--- config.mk ---
export PLATFORM = asap7
export DESIGN_NAME = stall_ctrl
export DESIGN_NICKNAME = d
export VERILOG_FILES = /design/src/rtl/stall_ctrl_pkg.sv /design/src/rtl/stall_ctrl_md_counter.sv /design/src/rtl/stall_ctrl.sv
export SDC_FILE = /design/constraint.sdc
export NUM_CORES = 1
export LEC_CHECK = 0
export ABC_AREA = 1
export BUFFER_PORTS_ARGS = -buffer_cell BUFx2_ASAP7_75t_R
export CORE_MARGIN = 2
export CORE_UTILIZATION = 40
export CORNER = TC
export CTS_BUF_LIST = BUFx4_ASAP7_75t_R BUFx8_ASAP7_75t_R BUFx16f_ASAP7_75t_R
export DETAILED_ROUTE_END_ITERATION = 8
export PLACE_DENSITY = 0.79
export SYNTH_ARGS = -nofsm -noshare
export SYNTH_HDL_FRONTEND = slang
export SYNTH_SLANG_ARGS = --single-unit
--- constraint.sdc ---
# times in ps, capacitances in fF
create_clock -name clk -period 220 [get_ports clk]
set_input_delay 44 -clock clk [delete_from_list [all_inputs] [get_ports clk]]
set_output_delay 44 -clock clk [all_outputs]
set_load 1 [all_outputs]
--- src/rtl/stall_ctrl_pkg.sv ---
// -----------------------------------------------------------------------------
// stall_ctrl_pkg
// Shared widths, constants and types for the stall controller.
//   TW          : Tnew/Tuse width
//   AW          : register-address width
//   CNT_W       : mult/div countdown width
//   MULT_CYCLES : busy cycles loaded for a multiply
//   DIV_CYCLES  : busy cycles loaded for a divide
//   stage_t     : one scoreboard entry (destination, write enable, Tnew)
//   STAGE_BUBBLE: empty scoreboard entry
// -----------------------------------------------------------------------------
package stall_ctrl_pkg;

  localparam int TW          = 2;
  localparam int AW          = 5;
  localparam int CNT_W       = 4;
  localparam int MULT_CYCLES = 5;
  localparam int DIV_CYCLES  = 10;

  typedef struct packed {
    logic [AW-1:0] a3;
    logic          w;
    logic [TW-1:0] tnew;
  } stage_t;

  localparam stage_t STAGE_BUBBLE = '{a3: '0, w: 1'b0, tnew: '0};

  // Remaining latency after one more stage; saturates at zero.
  function automatic logic [TW-1:0] tnew_dec(input logic [TW-1:0] t);
    return (t == '0) ? '0 : t - 1'b1;
  endfunction

endpackage

--- src/rtl/stall_ctrl_md_counter.sv ---
// -----------------------------------------------------------------------------
// md_counter
// Countdown of the remaining mult/div busy cycles.
//   clk_i     : rising-edge clock
//   reset_n_i : synchronous active-low reset (clears the count)
//   start_i   : E issues a mult/div this cycle (reloads, even when busy)
//   div_i     : 1 = divide, 0 = multiply
//   cnt_o     : remaining busy cycles
//   busy_o    : count is nonzero
// -----------------------------------------------------------------------------
module md_counter
  import stall_ctrl_pkg::*;
(
  input  logic             clk_i,
  input  logic             reset_n_i,
  input  logic             start_i,
  input  logic             div_i,
  output logic [CNT_W-1:0] cnt_o,
  output logic             busy_o
);

  logic [CNT_W-1:0] cnt_q;
  logic [CNT_W-1:0] cnt_d;

  always_comb begin
    cnt_d = cnt_q;
    if (start_i) begin
      // A new operation always wins over one still in flight.
      cnt_d = div_i ? CNT_W'(DIV_CYCLES) : CNT_W'(MULT_CYCLES);
    end else if (cnt_q != '0) begin
      cnt_d = cnt_q - 1'b1;
    end
  end

  always_ff @(posedge clk_i) begin
    if (!reset_n_i) cnt_q <= '0;
    else            cnt_q <= cnt_d;
  end

  assign cnt_o  = cnt_q;
  assign busy_o = (cnt_q != '0);

endmodule

--- src/rtl/stall_ctrl.sv ---
// -----------------------------------------------------------------------------
// stall_ctrl
// Destination scoreboard for E/M/W plus Tnew/Tuse hazard detection and the
// mult/div busy interlock of a 5-stage pipeline.
//   clk, reset_n              : clock, synchronous active-low reset
//   D_A1/D_A2, D_use_rs/rt    : D-stage source addresses and read flags
//   D_Tuse_rs/rt              : cycles until D needs each operand
//   D_A3, D_W, D_Tnew         : D-stage destination, write enable, latency
//   D_md, E_md_start, E_md_div: mult/div interlock inputs
//   A3_E/M/W, E_W/M_W/W_W     : scoreboard to the forward unit
//   Tnew_E, Tnew_M            : remaining latency in E and M
//   stall                     : freeze PC and F/D, bubble into D/E
//   md_busy, md_cnt           : mult/div unit state
// Build option: define STALL_CTRL_MD_EN to enable the mult/div counter and
// md hazard; otherwise md_cnt/md_busy read 0 and the md inputs are ignored.
// -----------------------------------------------------------------------------
module stall_ctrl
  import stall_ctrl_pkg::*;
(
  input  logic             clk,
  input  logic             reset_n,
  input  logic [AW-1:0]    D_A1,
  input  logic [AW-1:0]    D_A2,
  input  logic             D_use_rs,
  input  logic             D_use_rt,
  input  logic [TW-1:0]    D_Tuse_rs,
  input  logic [TW-1:0]    D_Tuse_rt,
  input  logic [AW-1:0]    D_A3,
  input  logic             D_W,
  input  logic [TW-1:0]    D_Tnew,
  input  logic             D_md,
  input  logic             E_md_start,
  input  logic             E_md_div,
  output logic [AW-1:0]    A3_E,
  output logic [AW-1:0]    A3_M,
  output logic [AW-1:0]    A3_W,
  output logic             E_W,
  output logic             M_W,
  output logic             W_W,
  output logic [TW-1:0]    Tnew_E,
  output logic [TW-1:0]    Tnew_M,
  output logic             stall,
  output logic             md_busy,
  output logic [CNT_W-1:0] md_cnt
);

  stage_t        e_q, e_d;
  stage_t        m_q, m_d;
  logic [AW-1:0] w_a3_q, w_a3_d;
  logic          w_w_q, w_w_d;
  logic          rs_hz, rt_hz, md_hz;

  // W is never a stall source (forwarding covers it), so only E and M count.
  function automatic logic src_hazard(input logic [AW-1:0] addr,
                                      input logic          use_src,
                                      input logic [TW-1:0] tuse,
                                      input stage_t        e,
                                      input stage_t        m);
    return use_src && (addr != '0) &&
           (((addr == e.a3) && e.w && (e.tnew > tuse)) ||
            ((addr == m.a3) && m.w && (m.tnew > tuse)));
  endfunction

`ifdef STALL_CTRL_MD_EN
  md_counter u_md_counter (
    .clk_i     (clk),
    .reset_n_i (reset_n),
    .start_i   (E_md_start),
    .div_i     (E_md_div),
    .cnt_o     (md_cnt),
    .busy_o    (md_busy)
  );

  assign md_hz = D_md && (md_busy || E_md_start);
`else
  logic md_in_unused;

  assign md_in_unused = ^{D_md, E_md_start, E_md_div};
  assign md_cnt       = '0;
  assign md_busy      = 1'b0;
  assign md_hz        = 1'b0;
`endif

  assign rs_hz = src_hazard(D_A1, D_use_rs, D_Tuse_rs, e_q, m_q);
  assign rt_hz = src_hazard(D_A2, D_use_rt, D_Tuse_rt, e_q, m_q);
  assign stall = rs_hz | rt_hz | md_hz;

  always_comb begin
    e_d = STAGE_BUBBLE;
    if (!stall) begin
      e_d.a3   = D_A3;
      // A write to $0 is discarded, so it must never look like a producer.
      e_d.w    = D_W && (D_A3 != '0);
      e_d.tnew = D_Tnew;
    end
    // M and W advance every cycle; only D/E is held back by stall.
    m_d.a3   = e_q.a3;
    m_d.w    = e_q.w;
    m_d.tnew = tnew_dec(e_q.tnew);
    w_a3_d   = m_q.a3;
    w_w_d    = m_q.w;
  end

  always_ff @(posedge clk) begin
    if (!reset_n) begin
      e_q    <= STAGE_BUBBLE;
      m_q    <= STAGE_BUBBLE;
      w_a3_q <= '0;
      w_w_q  <= 1'b0;
    end else begin
      e_q    <= e_d;
      m_q    <= m_d;
      w_a3_q <= w_a3_d;
      w_w_q  <= w_w_d;
    end
  end

  assign A3_E   = e_q.a3;
  assign E_W    = e_q.w;
  assign Tnew_E = e_q.tnew;
  assign A3_M   = m_q.a3;
  assign M_W    = m_q.w;
  assign Tnew_M = m_q.tnew;
  assign A3_W   = w_a3_q;
  assign W_W    = w_w_q;

endmodule

==> summary.md, run 1 <==
| Metric | Value |
|---|---|
| Status | `finished with violations` |
| Violated checks | `negative setup slack` |
| Avg Vias per Cell | `4.84` |
| GPL Wtd Cong | `0.523` |
| Dominant synthesized flop cell | `DFFHQNx1` |
| Core Footprint | `43.7 um^2` |
| Gr ovfl total | `0` |
| Most common cell after layout, fill and taps aside | `BUFx3` |
| Design area | `27.2 um^2` |
| Cell Area, Synth | `18.7 um^2` |
| Netlist cell types | `21` |
| Worst reg-to-reg path cell count | `9` |
| Syn_area_per_cell | `0.125 um^2` |
| Worst path required time | `176 ps` |
| Dpl hpwl | `366 um` |
| Fin. max-slew vios | `0` |
| Rel. slew slack | `74.7%` |
| CTS tree | `done` |
| Total chip power | `0.274 mW` |
| WL/cell | `1.46 um` |
| Flop2flop setup slack | `-19 ps` |
| RSZ-0062 raised after global routing | `true` |
| Die ar. | `118 um^2` |
| Post-layout min period | `299 ps` |
| CP Max Fanout | `5` |
| Max Fclk | `3.34 GHz` |
| Most frequent cells in the layout | `40 x BUFx3, 36 x BUFx2, 30 x NOR2x1, 21 x DFFHQNx1, 19 x INVx1` |
| Worst Setup End Kind | `output port` |
| TNS Setup | `-225 ps` |
| Maxcap violations | `0` |
| I/O pin count | `57` |
| PnR worst setup slack | `-79.1 ps` |
| M3 usage | `7.97%` |
| CTS Buf Count | `3` |
| Pre-Repair DR Iteration Count | `2` |
| Layout Utilization | `62.1%` |
| WHS Path Cells | `2` |
| Post-CTS Hold Fix Bufs | `0` |
| GR Util M4 | `2.86%` |
| Startpoint types | `register` |
| Post-synthesis sequential area ratio | `34.3%` |
| Synth-to-Final Area Change | `45.1%` |
| Overall global routing resource usage | `4.28%` |
| Die Y | `10.8 um` |
| # DRC | `0` |
| H-tree depth | `1` |
| Hold Path Class | `input pin to register` |
| Fin nets | `261` |
| Root Driver | `BUFx4` |
| LEAKAGE | `24.0 nW` |
| R2R Path End | `A3_E[2]` |
| Peak supply drop | `0.00231 V` |
| M2 Use GR | `7.14%` |
| Largest net degree at the start of global routing | `13` |
| Fill count | `245` |
| Cell Area, Placed | `25.3 um^2` |
| ANT cells | `0` |
| Routed via count | `1351` |
| Crit. Startpoint | `Tnew_M[1]` |
| Drt initial violations | `6` |
| DRT antenna net count | `0` |
| Critical path class | `register to output port` |
| Number of buffers on the longest clock path | `2` |
| #FFs+latches synth | `22` |
| Worst-Margin Slew | `80.8 ps` |
| Post-Route WL | `407 um` |
| Vias in the first global route | `1348` |
| Register clock-pin slew on the reported worst setup and hold paths | `24 ps` |
| Synth warn | `1` |
| Initial Utilization | `42.8%` |
| First-pass GRT wire length | `634 um` |
| Share of cells above drive strength 1 | `51.9%` |
| Asr flop ratio synth | `0%` |
| Clock latency on the worst-skew pair | `53 ps` |
| Die Wd | `10.8 um` |
| Clock sinks | `22` |
| Period utilization | `136%` |
| Synthesized instance count | `150` |
| Final Hold Viols | `0` |
| Busiest layer in global routing | `M3` |
| Clock Skew | `2.21 ps` |
| Critical R2R Launch | `Tnew_M[1]` |
| Num rows | `24` |
| Crit path to | `stall` |
| # port buffers | `48` |
| Worst endpoint data arrival time | `255 ps` |
| Power Density | `10100 mW/mm^2` |
| Final setup violation count | `11` |
==> synth_stat cells, drive strengths merged (3+ instances only) <==
master,number,share of area (%)
NAND2,11,5.5
DFFHQN,22,34
XNOR2,9,7.7
XOR2,8,6.9
OA21,3,1.6
OAI21,5,3.1
INV,31,7.4
NOR2,30,14
NOR3,8,6.9
BUF,7,2.7
NAND3,4,3.4
==> layout make-up <==
cell class / count / area, um^2 / share of cell area [%]
multi-input cells: 89 / 10.4 / 38.2
repair buffers: 80 / 6.71 / 24.7
flip-flops and latches: 22 / 6.43 / 23.7
inverters: 31 / 1.56 / 5.74
well taps: 48 / 1.40 / 5.15
clock buffers: 4 / 0.481 / 1.77
tie cells: 5 / 0.219 / 0.805
==> state kept, by name, summed over array words and instances (netlist names) <==
name    cells
Tnew_M      2
A3_E        5
A3_M        5
Tnew_E      2
M_W         1
E_W         1
W_W         1
A3_W        5
==> per-layer routing <==
layer / up-vias / routed length (um)
M2: 651 / 134
M1: 600 / -
M6: 0 / 0
M3: 67 / 186
M7: - / 0
M4: 33 / 46
M5: 0 / 39
==> report_power, final <==
group,switching (mW),leakage [nW],internal [mW]
combinational,0.0304,18.4,0.0406
clock,0.0364,0.597,0.0399
sequential,0.00513,4.99,0.122
==> through the flow <==
stage,worst slack (ps),instances,hold WS [ps]
floorplan,-9.34,154,47.3
global placement,-20.1,265,68.2
detailed placement,-22.6,265,68.4
CTS,-82.9,271,8.05
global route,-93.3,279,7.56
finish,-79.1,279,8.99
==> critical path, stage by stage, from the launching register on <==
cell,delay [ps]
DFFHQNx1,75
NOR2x1,19
NOR2x1,16
NOR2x1,12
NAND2x1,13
NOR2x1,13
OAI21x1,19
NAND2x2,12
BUFx2,21
==> worst min path at each step <==
stage            start   endpoint  slack, ps
3_3_place_gp   reset_n  Tnew_M[1]         68
2_1_floorplan  reset_n  Tnew_M[0]         47
3_5_place_dp   reset_n  Tnew_M[0]         68
4_1_cts        reset_n  Tnew_M[0]          8
5_1_grt        reset_n  Tnew_M[0]          8
6_report       reset_n  Tnew_M[0]          9
==> cell families (layout without fill, tap and decap cells) <==
| group | after synthesis | in the layout | share of synthesized area (%) |
|---|---|---|---|
| DFF | 22 | 22 | 34.3 |
| buffers and inverters | 38 | 115 | 10.1 |
| AOI/OAI and AO/OA | 12 | 12 | 7.71 |
| and+or+nand+nor | 60 | 60 | 33.1 |
| xor gates and xnor gates | 17 | 17 | 14.6 |
| other | 1 | 5 | 0.234 |
==> what timing repair did <==
item,CTS,global route
gates resized for setup,12,17
pin swaps,2,0
setup endpoints to repair,14,23
setup buffers,4,13
(Power assumes the default switching activity.)
==> run 2: changes to the inputs <==
--- a/config.mk
+++ b/config.mk
@@ -5,14 +5,13 @@
 export SDC_FILE = /design/constraint.sdc
 export NUM_CORES = 1
 export LEC_CHECK = 0
-export ABC_AREA = 1
 export BUFFER_PORTS_ARGS = -buffer_cell BUFx2_ASAP7_75t_R
 export CORE_MARGIN = 2
 export CORE_UTILIZATION = 40
 export CORNER = TC
 export CTS_BUF_LIST = BUFx4_ASAP7_75t_R BUFx8_ASAP7_75t_R BUFx16f_ASAP7_75t_R
 export DETAILED_ROUTE_END_ITERATION = 8
-export PLACE_DENSITY = 0.79
+export PLACE_DENSITY = 0.8
 export SYNTH_ARGS = -nofsm -noshare
 export SYNTH_HDL_FRONTEND = slang
 export SYNTH_SLANG_ARGS = --single-unit
==> run 2 against run 1 <==
Effect of this change: the flow still finishes with violations (negative setup slack); largest power group unchanged; fmax shrank 1.6%; cell count decreased by 15%; synthesized cell count is 14% lower; utilization is 6.7 points lower.
==> summary.md, run 2 <==
| Metric | Value |
|---|---|
| Status | `finished with violations (unchanged)` |
| Violated checks | `negative setup slack (unchanged)` |
| Initial Utilization | `41.3% (was 42.8%)` |
| DRT antenna net count | `0 (unchanged)` |
| Count leader, synth | `INVx1 (was NOR2x1)` |
| #FFs+latches synth | `22 (unchanged)` |
| Clock Skew | `2.30 ps (was 2.21 ps)` |
| Synth warn | `1 (unchanged)` |
| Synth top area share | `36.4% (was 34.3%)` |
| Max Fclk | `3.29 GHz (was 3.34 GHz)` |
| Share of cells above drive strength 1 | `54.3% (was 51.9%)` |
| Period utilization | `138% (was 136%)` |
| Final Hold Viols | `0 (unchanged)` |
| WL/cell | `1.66 um (was 1.46 um)` |
| Worst path bufs/invs | `1 (unchanged)` |
| Netlist cell types | `18 (was 21)` |
| Root Driver | `BUFx4 (unchanged)` |
| LEAKAGE | `19.6 nW (was 24.0 nW)` |
| Power Density | `10400 mW/mm^2 (was 10100 mW/mm^2)` |
| CP peak stage delay | `67 ps (was 75 ps)` |
| Synth-to-Final Area Change | `34.1% (was 45.1%)` |
| GPL Wtd Cong | `0.517 (was 0.523)` |
| Crit path cell chain | `OA22x2 -> OR5x1 -> OAI22x1 -> AO22x2 -> BUFx3 (was NOR2x1 -> NOR2x1 -> NOR2x1 -> NAND2x1 -> NOR2x1 -> OAI21x1 -> NAND2x2 -> BUFx2)` |
| Largest net degree at the start of global routing | `15 (was 13)` |
| I/O pin count | `57 (unchanged)` |
| Largest area contributor in the netlist | `DFFHQNx1 (unchanged)` |
| Cell Area, Synth | `17.6 um^2 (was 18.7 um^2)` |
| Slowest-stage cell, CP | `DFFHQNx1 (unchanged)` |
| Worst-Margin Slew | `56.6 ps (was 80.8 ps)` |
| CTS Buf Count | `3 (unchanged)` |
| Dominant synthesized flop cell | `DFFHQNx1 (unchanged)` |
| Worst Setup End Kind | `output port (unchanged)` |
| Rel. slew slack | `82.3% (was 74.7%)` |
| Core Footprint | `42.7 um^2 (was 43.7 um^2)` |
| Avg Vias per Cell | `5.54 (was 4.84)` |
| Syn_area_per_cell | `0.137 um^2 (was 0.125 um^2)` |
| Fin. max-slew vios | `0 (unchanged)` |
| Num rows | `24 (unchanged)` |
| Die Wd | `10.6 um (was 10.8 um)` |
| RSZ-0062 raised after global routing | `true (unchanged)` |
| Post-synthesis sequential area ratio | `36.4% (was 34.3%)` |
| CP Max Fanout | `5 (unchanged)` |
| Clock sinks | `22 (unchanged)` |
| # port buffers | `48 (unchanged)` |
| Clock latency on the worst-skew pair | `53 ps (about the same)` |
| Final setup violation count | `9 (was 11)` |
| Vias in the first global route | `1287 (was 1348)` |
| Drt initial violations | `21 (was 6)` |
| Asr flop ratio synth | `0% (unchanged)` |
| Critical path class | `register to output port (unchanged)` |
| Dpl cells | `230 (was 265)` |
| Worst path required time | `176 ps (about the same)` |
| Overall global routing resource usage | `4.23% (was 4.28%)` |
| CTS tree | `done (unchanged)` |
| First-pass GRT wire length | `606 um (was 634 um)` |
| Worst endpoint data arrival time | `260 ps (was 255 ps)` |
| Startpoint types | `register (unchanged)` |
| H-tree depth | `1 (unchanged)` |
| Dpl hpwl | `344 um (was 366 um)` |
| Gr ovfl total | `0 (unchanged)` |
| Layout Utilization | `55.4% (was 62.1%)` |
| Pre-Repair DR Iteration Count | `4 (was 2)` |
| Post-CTS Hold Fix Bufs | `0 (unchanged)` |
| CP delay by family, top | `compound AO/OA/AOI/OAI gates (was simple AND/OR/NAND/NOR gates)` |
| Die Y | `10.6 um (was 10.8 um)` |
| Peak supply drop | `0.00266 V (was 0.00231 V)` |
| Register clock-pin slew on the reported worst setup and hold paths | `25 ps (was 24 ps)` |
| Maxcap violations | `0 (unchanged)` |
| Fin nets | `218 (was 261)` |
| Post-synth top cells | `23 x INVx1, 22 x DFFHQNx1, 14 x XNOR2x2 (was 30 x NOR2x1, 29 x INVx1, 22 x DFFHQNx1)` |
| Routed via count | `1307 (was 1351)` |
| Post-layout min period | `304 ps (was 299 ps)` |
| PnR worst setup slack | `-84.1 ps (was -79.1 ps)` |
| Hold Path Class | `input pin to register (unchanged)` |
| WHS | `9.40 ps (was 8.99 ps)` |
| Non-filler cells in the finished layout | `236 (was 279)` |
| ANT cells | `0 (unchanged)` |
| Post-Route WL | `391 um (was 407 um)` |
| Fill count | `225 (was 245)` |
| Ranking of synthesized cells by area | `DFFHQNx1 36%, XNOR2x2 13%, AOI221x1 9.3%, AND2x2 6.4%, XNOR2x1 6.0% (was DFFHQNx1 34%, NOR2x1 14%, XNOR2x2 7.7%, NOR3x1 6.9%, XOR2x2 6.9%)` |
| Synthesized instance count | `129 (was 150)` |
| Most frequent cells in the layout | `44 x BUFx2, 22 x DFFHQNx1, 19 x INVx1, 15 x BUFx3, 14 x XNOR2x2 (was 40 x BUFx3, 36 x BUFx2, 30 x NOR2x1, 21 x DFFHQNx1, 19 x INVx1)` |
| Die ar. | `113 um^2 (was 118 um^2)` |
| Most common cell after layout, fill and taps aside | `BUFx2 (was BUFx3)` |
| Number of buffers on the longest clock path | `2 (unchanged)` |
| # DRC | `0 (unchanged)` |
## run 2: changes by cell type in the layout (fill, tap and decap cells not counted), sizes merged, moves of 11 or more
| cell | change |
|---|---|
| AND2 | +13 |
| XNOR2 | +11 |
| NOR2 | -30 |
| BUF | -21 |
## run 2: power by group
part / leakage, nW / switching, mW / internal [mW]
clock: 0.435 / 0.0374 / 0.0267
sequential: 4.94 / 0.00474 / 0.122
combinational: 14.3 / 0.0229 / 0.0317
total: 19.6 / 0.0651 / 0.180
## run 2: layout make-up
class                   instances  area [um^2]  area share (%)
multi-input cells              74         9.52            40.2
clock inverters                 1       0.0729           0.308
inverters                      23         1.06            4.50
repair buffers                 60         4.67            19.7
tie cells                       5        0.219           0.924
clock buffers                   3        0.306            1.29
well taps                      48         1.40            5.91
flip-flops and latches         22         6.42            27.1
## run 2: cells by family (layout without fill, tap and decap cells)
group,Yosys count,count (layout),share of synthesized area [%]
other,1,5,0.248
DFF,22,22,36.4
and+or+nand+nor,34,34,17.6
buffers and inverters,32,87,9.42
xor gates and xnor gates,20,20,18.7
AOI/OAI and AO/OA,20,20,17.7
## run 2: per-stage QoR
stage	total power, mW	TNS (ps)	area (um^2)	setup WS (ps)
CTS	0.245	-90.2	23.4	-84.7
global placement	0.185	-24.3	22.9	-24.3
global route	0.253	-222	23.7	-92.5
detailed placement	0.185	-24.3	22.9	-24.3
floorplan	0.164	-32.8	17.8	-32.8
finish	0.245	-157	23.7	-84.1
## run 2: worst paths after layout
check,start,endpoint,slack (ps),cells after the start
max,Tnew_E[1],stall,-84,5
min,D_Tnew[0],Tnew_E[0],9,3
max reg2reg,Tnew_E[1],A3_E[4],-12,6
min reg2reg,M_W,W_W,74,2
## run 2: metal layers
layer  global-route usage [%]  routed length (um)  up-vias
M7                          0                   0        -
M1                          -                   -      523
M6                          0                   0        0
M2                       8.50                 142      663
M4                       2.94                  52       29
M5                       1.77                  26        0
M3                       7.59                 170       92
## run 2: timing repair
item                                    in CTS  in global routing
pin swaps                                    0                  1
gates resized for setup                      3                  6
setup buffers                                0                  4
endpoints found under the hold margin        0                  0
endpoints found under the setup margin       4                 12
## run 2: worst register-to-register path: cells and delay by family, from the launching register on
kind,cells,stage delay [ps]
compound gates,3,69
flops,1,67
simple gates,1,47
buf+inv,2,43
